File: config.mk
export PLATFORM = asap7
export DESIGN_NAME = cam_addr_alloc
export DESIGN_NICKNAME = d
export VERILOG_FILES = /design/src/rtl/cam_addr_alloc.sv
export SDC_FILE = /design/constraint.sdc
export NUM_CORES = 1
export LEC_CHECK = 0
export ABC_AREA = 1
export BUFFER_PORTS_ARGS = -buffer_cell BUFx2_ASAP7_75t_R
export CORE_UTILIZATION = 45
export CORNER = BC
export DETAILED_ROUTE_END_ITERATION = 8
export HOLD_SLACK_MARGIN = 8.0
export PLACE_DENSITY_LB_ADDON = 0.3
export SETUP_SLACK_MARGIN = 30.0
export SLEW_MARGIN = 20
export SYNTH_ARGS = -nofsm -noshare
export SYNTH_HDL_FRONTEND = slang
export SYNTH_SLANG_ARGS = --single-unit
File: constraint.sdc
# times in ps, capacitances in fF
create_clock -name clk -period 350 [get_ports clk]
set_clock_uncertainty 20 [all_clocks]
set_input_delay 70 -clock clk [delete_from_list [all_inputs] [get_ports clk]]
set_output_delay 70 -clock clk [all_outputs]
set_load 1 [all_outputs]
File: src/rtl/cam_addr_alloc.sv
// Write-address allocator for the FIX parser CAM: tracks occupied entries, grants the
// lowest free one per request, releases entries and sweeps the whole CAM on flush.
module cam_addr_alloc #(
  parameter int unsigned ADDR_WIDTH = 5,
  parameter int unsigned CAM_DEPTH  = 1 << ADDR_WIDTH
) (
  input  logic                  clk,
  input  logic                  rst_n,
  input  logic                  alloc_valid,
  output logic                  alloc_ready,
  output logic                  alloc_done,
  input  logic                  free_valid,
  input  logic [ADDR_WIDTH-1:0] free_addr,
  input  logic                  flush_i,
  output logic                  wr_en_o,
  output logic                  wr_clear_o,
  output logic [ADDR_WIDTH-1:0] addr_o,
  output logic [ADDR_WIDTH:0]   count_o,
  output logic                  full_o,
  output logic                  empty_o,
  output logic                  busy_o
);

  localparam logic [ADDR_WIDTH:0]   DepthCount = (ADDR_WIDTH + 1)'(CAM_DEPTH);
  localparam logic [ADDR_WIDTH:0]   CountOne   = (ADDR_WIDTH + 1)'(1);
  localparam logic [ADDR_WIDTH-1:0] LastSweep  = ADDR_WIDTH'(CAM_DEPTH - 1);
  localparam logic [ADDR_WIDTH-1:0] SweepOne   = ADDR_WIDTH'(1);

  typedef enum logic [0:0] {StIdle, StFlush} state_e;

  state_e                  state_q, state_d;
  logic [CAM_DEPTH-1:0]    bitmap_q, bitmap_d;
  logic [ADDR_WIDTH:0]     count_q, count_d;
  logic [ADDR_WIDTH-1:0]   sweep_q, sweep_d;
  logic [ADDR_WIDTH-1:0]   addr_q, addr_d;
  logic                    wr_en_q, wr_en_d;
  logic                    wr_clear_q, wr_clear_d;
  logic                    done_q, done_d;
  logic [ADDR_WIDTH-1:0]   free_idx;
  logic                    is_idle, is_full, alloc_go;

  assign is_idle     = (state_q == StIdle);
  assign is_full     = (count_q == DepthCount);
  assign alloc_ready = is_idle && !is_full && !free_valid && !flush_i;
  assign alloc_go    = alloc_valid && alloc_ready;

  // Lowest-index clear bit; scanning downward lets the lowest hit win.
  always_comb begin
    free_idx = '0;
    for (int i = int'(CAM_DEPTH) - 1; i >= 0; i--) begin
      if (!bitmap_q[i]) free_idx = ADDR_WIDTH'(i);
    end
  end

  always_comb begin
    state_d    = state_q;
    bitmap_d   = bitmap_q;
    count_d    = count_q;
    sweep_d    = sweep_q;
    addr_d     = addr_q;
    wr_en_d    = 1'b0;
    wr_clear_d = wr_clear_q;
    done_d     = 1'b0;
    unique case (state_q)
      StIdle: begin
        if (flush_i) begin
          state_d = StFlush;
          sweep_d = '0;
        end else if (free_valid) begin
          if (bitmap_q[free_addr]) begin
            bitmap_d[free_addr] = 1'b0;
            count_d             = count_q - CountOne;
            wr_en_d             = 1'b1;
            wr_clear_d          = 1'b1;
            addr_d              = free_addr;
          end
        end else if (alloc_go) begin
          bitmap_d[free_idx] = 1'b1;
          count_d            = count_q + CountOne;
          wr_en_d            = 1'b1;
          wr_clear_d         = 1'b0;
          addr_d             = free_idx;
          done_d             = 1'b1;
        end
      end
      StFlush: begin
        // Keep the count consistent with the bitmap while the sweep progresses.
        bitmap_d[sweep_q] = 1'b0;
        count_d           = count_q - {{ADDR_WIDTH{1'b0}}, bitmap_q[sweep_q]};
        addr_d            = sweep_q;
        wr_clear_d        = 1'b1;
        if (sweep_q == LastSweep) begin
          state_d  = StIdle;
          bitmap_d = '0;
          count_d  = '0;
        end else begin
          sweep_d = sweep_q + SweepOne;
        end
      end
      default: state_d = StIdle;
    endcase
  end

  always_ff @(posedge clk or negedge rst_n) begin
    if (!rst_n) begin
      state_q    <= StIdle;
      bitmap_q   <= '0;
      count_q    <= '0;
      sweep_q    <= '0;
      addr_q     <= '0;
      wr_en_q    <= 1'b0;
      wr_clear_q <= 1'b0;
      done_q     <= 1'b0;
    end else begin
      state_q    <= state_d;
      bitmap_q   <= bitmap_d;
      count_q    <= count_d;
      sweep_q    <= sweep_d;
      addr_q     <= addr_d;
      wr_en_q    <= wr_en_d;
      wr_clear_q <= wr_clear_d;
      done_q     <= done_d;
    end
  end

  // Sweep writes come straight from the FLUSH state so they start the cycle after flush.
  assign busy_o     = (state_q == StFlush);
  assign wr_en_o    = busy_o || wr_en_q;
  assign wr_clear_o = busy_o || wr_clear_q;
  assign addr_o     = busy_o ? sweep_q : addr_q;
  assign alloc_done = done_q;
  assign count_o    = count_q;
  assign full_o     = is_full;
  assign empty_o    = (count_q == '0);

endmodule

==> results of run 1 <==
==> state kept, by name, indices dropped and copies added, names as in the netlist <==
register and count:
addr_q 5, count_o 6, busy_o 1, wr_clear_q 1
wr_en_q 1, alloc_done 1, sweep_q 5, bitmap_q 32
==> repair_timing <==
action	4_1_cts	5_1_grt
gates resized for setup	4	18
hold endpoints to repair	0	0
cloned	0	0
setup buffers	4	11
setup endpoints to repair	26	34
pin swaps	0	1
==> logic make-up after synthesis <==
group | count (synthesis) | synth area share (%)
AO/OA/AOI/OAI | 276 | 40.71
AND/OR/NAND/NOR | 177 | 22.16
buffers and inverters | 125 | 9.187
flip-flops | 52 | 26.94
XOR/XNOR | 3 | 0.6576
adder cells (fa/ha/maj) | 1 | 0.2790
other | 1 | 0.05978
==> cell usage in the layout, fill, tap and decap left out, types with 17 or more instances in the layout <==
master / synthesis / layout
AND3x1: 33 / 32
OAI21x1: 71 / 71
NAND2x1: 61 / 59
DFFASRHQNx1: 52 / 52
INVx2: 5 / 17
BUFx3: 4 / 61
AOI21x1: 21 / 21
OA21x2: 48 / 48
AO21x1: 85 / 85
AO22x1: 35 / 35
TIEHIx1: 1 / 52
AND2x2: 22 / 22
NOR2x1: 33 / 31
INVx1: 86 / 72
BUFx2: 27 / 27
==> per-stage QoR <==
step | cells | power, mW | instance area, µm² | setup TNS [ps]
4_1_cts | 833 | 1.122 | 83.40 | 0
6_report | 844 | 1.141 | 84.75 | 0
5_1_grt | 844 | 1.176 | 84.75 | 0
3_3_place_gp | 821 | 0.9882 | 81.93 | -13.73
2_1_floorplan | 686 | 0.8456 | 75.39 | 0
3_5_place_dp | 821 | 0.9939 | 81.93 | -45.20
==> per-layer routing <==
metal | vias to the layer above | routed length, µm | track usage, %
M4 | 33 | 279 | 2.724
M7 | - | 0 | 0
M6 | 0 | 0 | 0
M3 | 538 | 1053 | 24.43
M5 | 0 | 34 | 1.873
M1 | 2371 | - | -
M2 | 3625 | 666 | 25.42
==> worst max-delay path: cells and delay by family, from the launching register on <==
kind,cells,cell delay (ps)
AOI/OAI and AO/OA,9,122
buffers and inverters,3,52
DFF,1,53
and+or+nand+nor,3,52
==> area by class of cell <==
class | count | share of cell area (%)
Timing Repair Buffer | 91 | 9.135
Inverter | 92 | 5.178
Clock inverter | 3 | 0.6021
Clock buffer | 5 | 0.6021
Tie cell | 52 | 2.684
Tap cell | 92 | 3.165
Sequential cell | 52 | 23.26
Multi-Input combinational cell | 457 | 55.38
==> power breakdown <==
part	internal [mW]	switching [mW]
logic	0.326	0.425
clock network	0.0419	0.0857
registers	0.211	0.0507
total	0.579	0.562
==> worst max path at each step <==
stage | from | to | slack [ps] | cells past startpoint
2_1_floorplan | free_addr[1] | addr_q[1] | 29 | 12
3_3_place_gp | free_addr[0] | addr_q[1] | -5 | 13
3_5_place_dp | free_addr[0] | addr_q[1] | -9 | 13
4_1_cts | bitmap_q[22] | addr_q[1] | 30 | 11
5_1_grt | bitmap_q[28] | bitmap_q[4] | 29 | 18
6_report | bitmap_q[29] | bitmap_q[15] | 33 | 15
==> impl_metrics.env, run 1 <==
export IMPL_status="finished, final reports clean"
export IMPL_cts_buffers=5
export IMPL_synth_seq_cells=52
export IMPL_worstPathCellList="BUFx3, NOR2x1, AO21x1, AO21x1, AO21x1, AO21x1, AO21x1, AO21x1, AO21x1, AND3x2, INVx3, NOR2x1, BUFx3, AOI21x1, OAI21x1"
export IMPL_cts_hold_buf=0
export IMPL_setup_viol=0
export IMPL_clkTransAtPathRegs_ps=24
export IMPL_timing_rr_end="bitmap_q[15]"
export IMPL_startpoint_type="flop"
export IMPL_maxCapViolations=0
export IMPL_grt_ovfl_total=0
export IMPL_crit_type="reg2reg"
export IMPL_clkLatencyLatePin_ps=48
export IMPL_io_buffer_count=27
export IMPL_crit_top_cell="AO21x1"
export IMPL_netlist_top_cells_count="86 x INVx1, 85 x AO21x1, 71 x OAI21x1"
export IMPL_yosysTopAreaCell="DFFASRHQNx1"
export IMPL_root_buffer="BUFx4"
export IMPL_synthCells=635
export IMPL_routed_wl_mm=2.032
export IMPL_cts_tree="built"
export IMPL_yosysMostFrequentCell="INVx1"
export IMPL_worst_slew_pin_transition_ps=183.4
export IMPL_grt_pass1_wl_mm=3.027
export IMPL_endpoint_kind="flop"
export IMPL_arrival_ps=331
export IMPL_reg2reg_slack_ps=33
export IMPL_initial_core_util_pct=46.42
export IMPL_core_um2=157.6
export IMPL_ys_warn_count=1
export IMPL_pre_cts_ws_ps=-8.670
export IMPL_holdPathStages=3
export IMPL_place_congestion=0.6314
export IMPL_crit_reg2reg_launch="bitmap_q[29]"
export IMPL_yosys_area_top_type_share_pct=26.94
export IMPL_wl_per_cell_um=2.408
export IMPL_viasPerCell=7.781
export IMPL_seq_area_frac_synth_pct=26.94
export IMPL_slowest_stage="DFFASRHQNx1"
export IMPL_grt_pass1_vias=5714
export IMPL_multi_input_area_um2=46.93
export IMPL_whs_ps=18.72
export IMPL_ys_types=33
export IMPL_ys_flop_type="DFFASRHQNx1"
export IMPL_regArea_um2=19.71
export IMPL_synthToLayoutAreaGrowth_pct=15.84
export IMPL_pin_count=28
export IMPL_hp_start="flush_i"
export IMPL_postSynth_asyncResetShare_pct=100.0
export IMPL_cp_max_fo=4
export IMPL_fp_dieArea_um2=217.6
export IMPL_vias=6567
export IMPL_period_needed_ps=316.7
export IMPL_critical_path_required_ps=364
export IMPL_grt_max_degree=53
export IMPL_syn_avg_cell_area_um2=0.1152
export IMPL_max_freq_mhz=3158
export IMPL_drt_iter0_markers=115
export IMPL_hold_violations=0
export IMPL_min_to="wr_en_q"
export IMPL_chipHeight_um=14.75
export IMPL_cts_buffer_depth=2
export IMPL_relSlewSlack_pct=42.68
export IMPL_min_path_type="in2reg"
export IMPL_yosys_top_cells_area="DFFASRHQNx1 27%, OAI21x1 11%, AO21x1 10%"
export IMPL_slowest_delay_ps=53
export IMPL_num_rows=46
export IMPL_nNetsFinal=762
export IMPL_drtPass1Iterations=4
export IMPL_ir_worst_vdd_mv=3.745
export IMPL_p_leak_nw=50.09
export IMPL_syn_area_um2=73.16
export IMPL_reg2regPathDepth=15
export IMPL_track_usage_pct=11.31
export IMPL_die_w_um=14.75
export IMPL_final_max_slew_viol_count=0
export IMPL_drc=0
export IMPL_rsz0062_at_grt="yes"
export IMPL_min_period_over_period_pct=90.48
export IMPL_fin_util_pct=53.77
export IMPL_antenna_cells=0
export IMPL_setup_ws_ps=33.32
export IMPL_power_density_nw_per_um2=13460
export IMPL_cts_sinks=52
export IMPL_dp_hpwl_mm=1.571
export IMPL_drive_gt1_share_pct=27.26
export IMPL_fill_cells=874
export IMPL_ant_nets=0
export IMPL_htree_levels=2
(Power assumes the default switching activity.)
==> inputs of run 2 (changes only) <==
Settings changed: CORE_UTILIZATION 45 to 35.
==> impl_metrics.env, run 2 (synthesis results as in run 1) <==
export IMPL_status="finished, final reports clean"
export IMPL_max_freq_mhz=3103
export IMPL_largest_reg_flops=32
export IMPL_maxCapViolations=0
export IMPL_ant_nets=0
export IMPL_crit_reg2reg_launch="bitmap_q[29]"
export IMPL_hold_violations=0
export IMPL_switching_share_pct=47.75
export IMPL_regMostFlops="bitmap_q"
export IMPL_worst_slew_pin_transition_ps=201.0
export IMPL_drc=0
export IMPL_p_seq_share_pct=21.3
export IMPL_core_um2=206.3
export IMPL_period_needed_ps=322.3
export IMPL_setup_viol=0
export IMPL_synthToLayoutAreaGrowth_pct=19.57
export IMPL_min_path_type="in2reg"
export IMPL_arrival_ps=334
export IMPL_dp_hpwl_mm=1.632
export IMPL_cts_tree="built"
export IMPL_cts_buffer_depth=2
export IMPL_min_period_over_period_pct=92.07
export IMPL_chipHeight_um=16.46
export IMPL_clkLatencyLatePin_ps=48
export IMPL_reg2regPathDepth=20
export IMPL_wl_per_cell_um=2.437
export IMPL_drt_iter0_markers=141
export IMPL_p_switching_mw=0.5718
export IMPL_vias=6623
export IMPL_viasPerCell=7.552
export IMPL_wl_m2_um=748
export IMPL_cts_buffers=5
export IMPL_startpoint_type="flop"
export IMPL_placed_cell_area_um2=82.80
export IMPL_power_density_nw_per_um2=13690
export IMPL_initial_core_util_pct=35.46
export IMPL_internal_power_mw=0.6256
export IMPL_finalInstanceArea_um2=87.48
export IMPL_crit_start="bitmap_q[29]"
export IMPL_rsz0062_at_grt="yes"
export IMPL_antenna_cells=0
export IMPL_setup_tns_ps=0
export IMPL_grt_ovfl_total=0
export IMPL_ir_worst_vdd_mv=4.297
export IMPL_num_rows=53
export IMPL_drive_gt1_share_pct=29.18
export IMPL_p_comb_share_pct=66.9
export IMPL_grt_max_degree=53
export IMPL_critical_path_required_ps=362
export IMPL_endpoint="bitmap_q[16]"
export IMPL_place_congestion=0.6353
export IMPL_drtPass1Iterations=4
export IMPL_root_buffer="BUFx4"
export IMPL_fill_cells=1048
export IMPL_fp_dieArea_um2=270.9
export IMPL_cts_sinks=52
export IMPL_io_buffer_count=27
export IMPL_endpoint_kind="flop"
export IMPL_die_w_um=16.46
export IMPL_grt_pass1_wl_mm=3.178
export IMPL_nNetsFinal=781
export IMPL_p_leak_nw=53.05
export IMPL_timing_rr_end="bitmap_q[16]"
export IMPL_cts_hold_buf=0
export IMPL_multi_input_area_um2=47.21
export IMPL_wl_m4_um=219
export IMPL_layout_common_cells="85 x AO21x1, 75 x BUFx3, 73 x INVx1"
export IMPL_grt_pass1_vias=5843
export IMPL_p_clk_share_pct=11.8
export IMPL_cp_max_fo=6
export IMPL_relSlewSlack_pct=37.19
export IMPL_regArea_um2=19.71
export IMPL_reg2reg_slack_ps=28
export IMPL_final_common_cell="AO21x1"
export IMPL_pin_count=28
export IMPL_clkTransAtPathRegs_ps=25
export IMPL_track_usage_pct=9.520
export IMPL_crit_type="reg2reg"
export IMPL_route_m3_wl_mm=1.108
export IMPL_htree_levels=2
export IMPL_routed_wl_mm=2.137
export IMPL_final_max_slew_viol_count=0
run 2: power groups by stage:
stage               combinational, mW  clock [mW]  sequential (mW)
finish                          0.801       0.142            0.255
global route                    0.827       0.149            0.258
CTS                             0.746       0.145            0.267
detailed placement              0.733           0            0.271
global placement                0.730           0            0.270
floorplan                       0.599           0            0.247
run 2: per-layer routing:
metal | track usage (%) | vias to the layer above | part of all wire, %
M7 | 0 | - | 0
M6 | 0 | 0 | 0
M5 | 2.151 | 0 | 2.8
M4 | 2.163 | 59 | 10
M3 | 20.59 | 477 | 52
M2 | 21.14 | 3678 | 35
M1 | - | 2409 | -
run 2: through the flow:
| stage | cells | util, % | hold slack (ps) | power, mW | setup WS, ps |
|---|---|---|---|---|---|
| after CTS | 854 | 41.06 | 16.86 | 1.158 | 29.06 |
| after floorplan | 686 | - | 18.49 | 0.8456 | 29.29 |
| after global routing | 877 | 42.40 | 17.18 | 1.233 | 14.62 |
| after detailed placement | 839 | 40.13 | 20.75 | 1.004 | -6.808 |
| after global placement | 839 | 40.13 | 19.84 | 0.9996 | -1.176 |
| final | 877 | 42.40 | 18.31 | 1.198 | 27.75 |
run 2: worst min-delay path by stage:
| stage | depth (start not counted) | startpoint | to | slack [ps] |
|---|---|---|---|---|
| after floorplan | 1 | wr_clear_q | wr_clear_q | 18 |
| after detailed placement | 1 | wr_clear_q | wr_clear_q | 21 |
| after global routing | 3 | flush_i | wr_en_q | 17 |
| after global placement | 1 | wr_clear_q | wr_clear_q | 20 |
| final | 3 | flush_i | wr_en_q | 18 |
| after CTS | 3 | flush_i | wr_en_q | 17 |
run 2: critical path, stage by stage, from the launching register on:
cell,delay (ps)
DFFASRHQNx1,56
INVx1,17
OAI21x1,11
AOI21x1,11
OAI21x1,9
AOI21x1,12
OAI21x1,10
AOI21x1,11
OAI21x1,9
AOI21x1,11
OAI21x1,9
AOI21x1,12
OAI21x1,9
AOI21x1,12
OAI21x1,10
AOI21x1,13
OAI21x1,8
AOI21x1,13
INVx1,10
BUFx6f,16
OAI21x1,10
run 2: cell type report:
cell class                      instances  share of cell area (%)
Clock inverter                          2                  0.4667
Timing Repair Buffer                  110                   11.08
Multi-Input combinational cell        457                   53.97
Sequential cell                        52                   22.53
Tie cell                               52                   2.600
Tap cell                              106                   3.533
Inverter                               92                   4.967
Clock buffer                            6                  0.8500
run 2: timing repair:
item,CTS,global route
endpoints found under the setup margin,28,39
pin swaps,6,15
setup buffers,7,23
resized for setup,5,18
==> inputs of run 3 (changes only) <==
Settings changed: CORE_UTILIZATION 35 to 40.
==> impl_metrics.env, run 3 (synthesis results as in run 1) <==
export IMPL_final_common_cell="AO21x1"
export IMPL_route_m3_wl_mm=1.079
export IMPL_finalInstanceArea_um2=85.77
export IMPL_startpoint_type="flop"
export IMPL_hold_violations=0
export IMPL_num_rows=49
export IMPL_pin_count=28
export IMPL_reg2reg_slack_ps=32
export IMPL_final_max_slew_viol_count=0
export IMPL_period_needed_ps=317.9
export IMPL_maxCapViolations=0
export IMPL_p_switching_mw=0.5650
export IMPL_p_seq_share_pct=22.2
export IMPL_htree_levels=2
export IMPL_top_layer="M5"
export IMPL_die_w_um=15.52
export IMPL_layout_common_cells="85 x AO21x1, 71 x OAI21x1, 67 x INVx1"
export IMPL_min_period_over_period_pct=90.82
export IMPL_reg2regPathDepth=19
export IMPL_core_um2=177.9
export IMPL_worst_slew_pin_transition_ps=182.5
export IMPL_cts_hold_buf=0
export IMPL_largest_reg_flops=32
export IMPL_switching_share_pct=48.82
export IMPL_rsz0062_at_grt="yes"
export IMPL_grt_pass1_wl_mm=3.121
export IMPL_ant_nets=0
export IMPL_clkLatencyLatePin_ps=49
export IMPL_status="finished, final reports clean"
export IMPL_setup_ws_ps=32.13
export IMPL_power_density_nw_per_um2=13490
export IMPL_endpoint_kind="flop"
export IMPL_cp_max_fo=7
export IMPL_holdPathStages=3
export IMPL_multi_input_area_um2=46.93
export IMPL_grt_ovfl_total=0
export IMPL_clkTransAtPathRegs_ps=24
export IMPL_chipHeight_um=15.52
export IMPL_wl_m2_um=725
export IMPL_fill_cells=957
export IMPL_drc=0
export IMPL_min_to="wr_en_q"
export IMPL_critical_path_required_ps=363
export IMPL_ir_worst_vdd_mv=3.819
export IMPL_regArea_um2=19.71
export IMPL_cts_tree="built"
export IMPL_max_freq_mhz=3146
export IMPL_grt_max_degree=53
export IMPL_min_path_type="in2reg"
export IMPL_setup_viol=0
export IMPL_place_congestion=0.6046
export IMPL_crit_reg2reg_launch="bitmap_q[30]"
export IMPL_viasPerCell=7.727
export IMPL_pre_cts_ws_ps=-4.462
export IMPL_grt_pass1_vias=5634
export IMPL_vias=6614
export IMPL_placed_cell_area_um2=81.78
export IMPL_relSlewSlack_pct=42.96
export IMPL_cts_buffer_depth=2
export IMPL_fp_dieArea_um2=241.0
export IMPL_wl_per_cell_um=2.418
export IMPL_wl_m4_um=233
export IMPL_io_buffer_count=27
export IMPL_cts_sinks=52
export IMPL_drive_gt1_share_pct=28.50
export IMPL_p_total_mw=1.157
export IMPL_root_buffer="BUFx4"
export IMPL_regMostFlops="bitmap_q"
export IMPL_arrival_ps=331
export IMPL_antenna_cells=0
export IMPL_synthToLayoutAreaGrowth_pct=17.24
export IMPL_p_clk_share_pct=10.8
export IMPL_crit_type="reg2reg"
export IMPL_drtPass1Iterations=4
export IMPL_internal_power_mw=0.5923
export IMPL_hp_start="flush_i"
export IMPL_p_comb_share_pct=67.0
export IMPL_drt_iter0_markers=199
export IMPL_cts_buffers=5
export IMPL_nNetsFinal=768
export IMPL_initial_core_util_pct=41.13
export IMPL_dp_hpwl_mm=1.647
export IMPL_routed_wl_mm=2.070
export IMPL_p_leak_nw=51.07
export IMPL_timing_rr_end="bitmap_q[9]"
export IMPL_track_usage_pct=10.24
## run 3: cell count changes in the layout (fill, tap and decap cells not counted)
cell     change
INVx2        +7
INVx1        -6
AND3x2       +1
AND2x4       -1
BUFx12       -1
BUFx3       -13
AND2x2       +1
AND3x4       -1
NAND2x1      +2
INVx5        +1
NAND2x2      -2
INVx3        -1
## run 3: layer usage
metal | global-route usage, % | vias up
M1 | - | 2383
M2 | 23.56 | 3650
M3 | 22.05 | 540
M4 | 2.127 | 41
M5 | 1.636 | 0
M6 | 0 | 0
M7 | 0 | -
## run 3: worst max path at each step
stage,cells after the start,start,endpoint,slack [ps]
after floorplan,12,free_addr[1],addr_q[1],29
after global placement,13,free_addr[1],count_o[4],-2
after detailed placement,13,free_addr[1],bitmap_q[15],-4
after CTS,18,bitmap_q[27],bitmap_q[10],30
after global routing,19,bitmap_q[30],bitmap_q[21],26
final,19,bitmap_q[30],bitmap_q[9],32
## run 3: repair_timing
action                                  in CTS  in global routing
endpoints found under the hold margin        0                  0
resized for setup                            6                 18
pin swaps                                    1                  5
setup buffers                                9                 17
endpoints found under the setup margin      23                 35
cloned                                       0                  0
## run 3: area by class of cell
type | count | share of cell area, %
clock buffer | 5 | 0.5949
sequential | 52 | 22.98
tap | 98 | 3.332
inverter | 92 | 5.150
clock inverter | 3 | 0.5949
tie | 52 | 2.652
multi-input combinational | 457 | 54.72
timing repair buffer | 97 | 9.978
## run 3: critical path, cell delays in order (launching register included)
cell	delay (ps)
DFFASRHQNx1	49
INVx2	13
AOI21x1	9
OAI21x1	11
AOI21x1	10
OAI21x1	11
AOI21x1	9
OAI21x1	11
AOI21x1	10
OAI21x1	12
AOI21x1	9
OAI21x1	11
AOI21x1	9
OAI21x1	11
AOI21x1	10
OAI21x1	12
NAND2x1	16
AOI21x1	21
NAND2x2	21
OAI21x1	13
## run 3: per-stage QoR
| step | cells | util (%) | hold slack (ps) | TNS (ps) |
|---|---|---|---|---|
| after floorplan | 686 | - | 18.49 | 0 |
| after global placement | 822 | 45.97 | 19.41 | -3.630 |
| after detailed placement | 822 | 45.97 | 20.42 | -19.56 |
| after CTS | 839 | 47.15 | 19.56 | 0 |
| after global routing | 856 | 48.22 | 20.12 | 0 |
| final | 856 | 48.22 | 19.84 | 0 |
## run 3: power by group through the flow
stage | registers [mW] | logic, mW | clock network (mW)
after CTS | 0.260 | 0.746 | 0.128
final | 0.256 | 0.775 | 0.125
after global placement | 0.266 | 0.716 | 0
after detailed placement | 0.268 | 0.718 | 0
after global routing | 0.259 | 0.799 | 0.134
after floorplan | 0.247 | 0.599 | 0
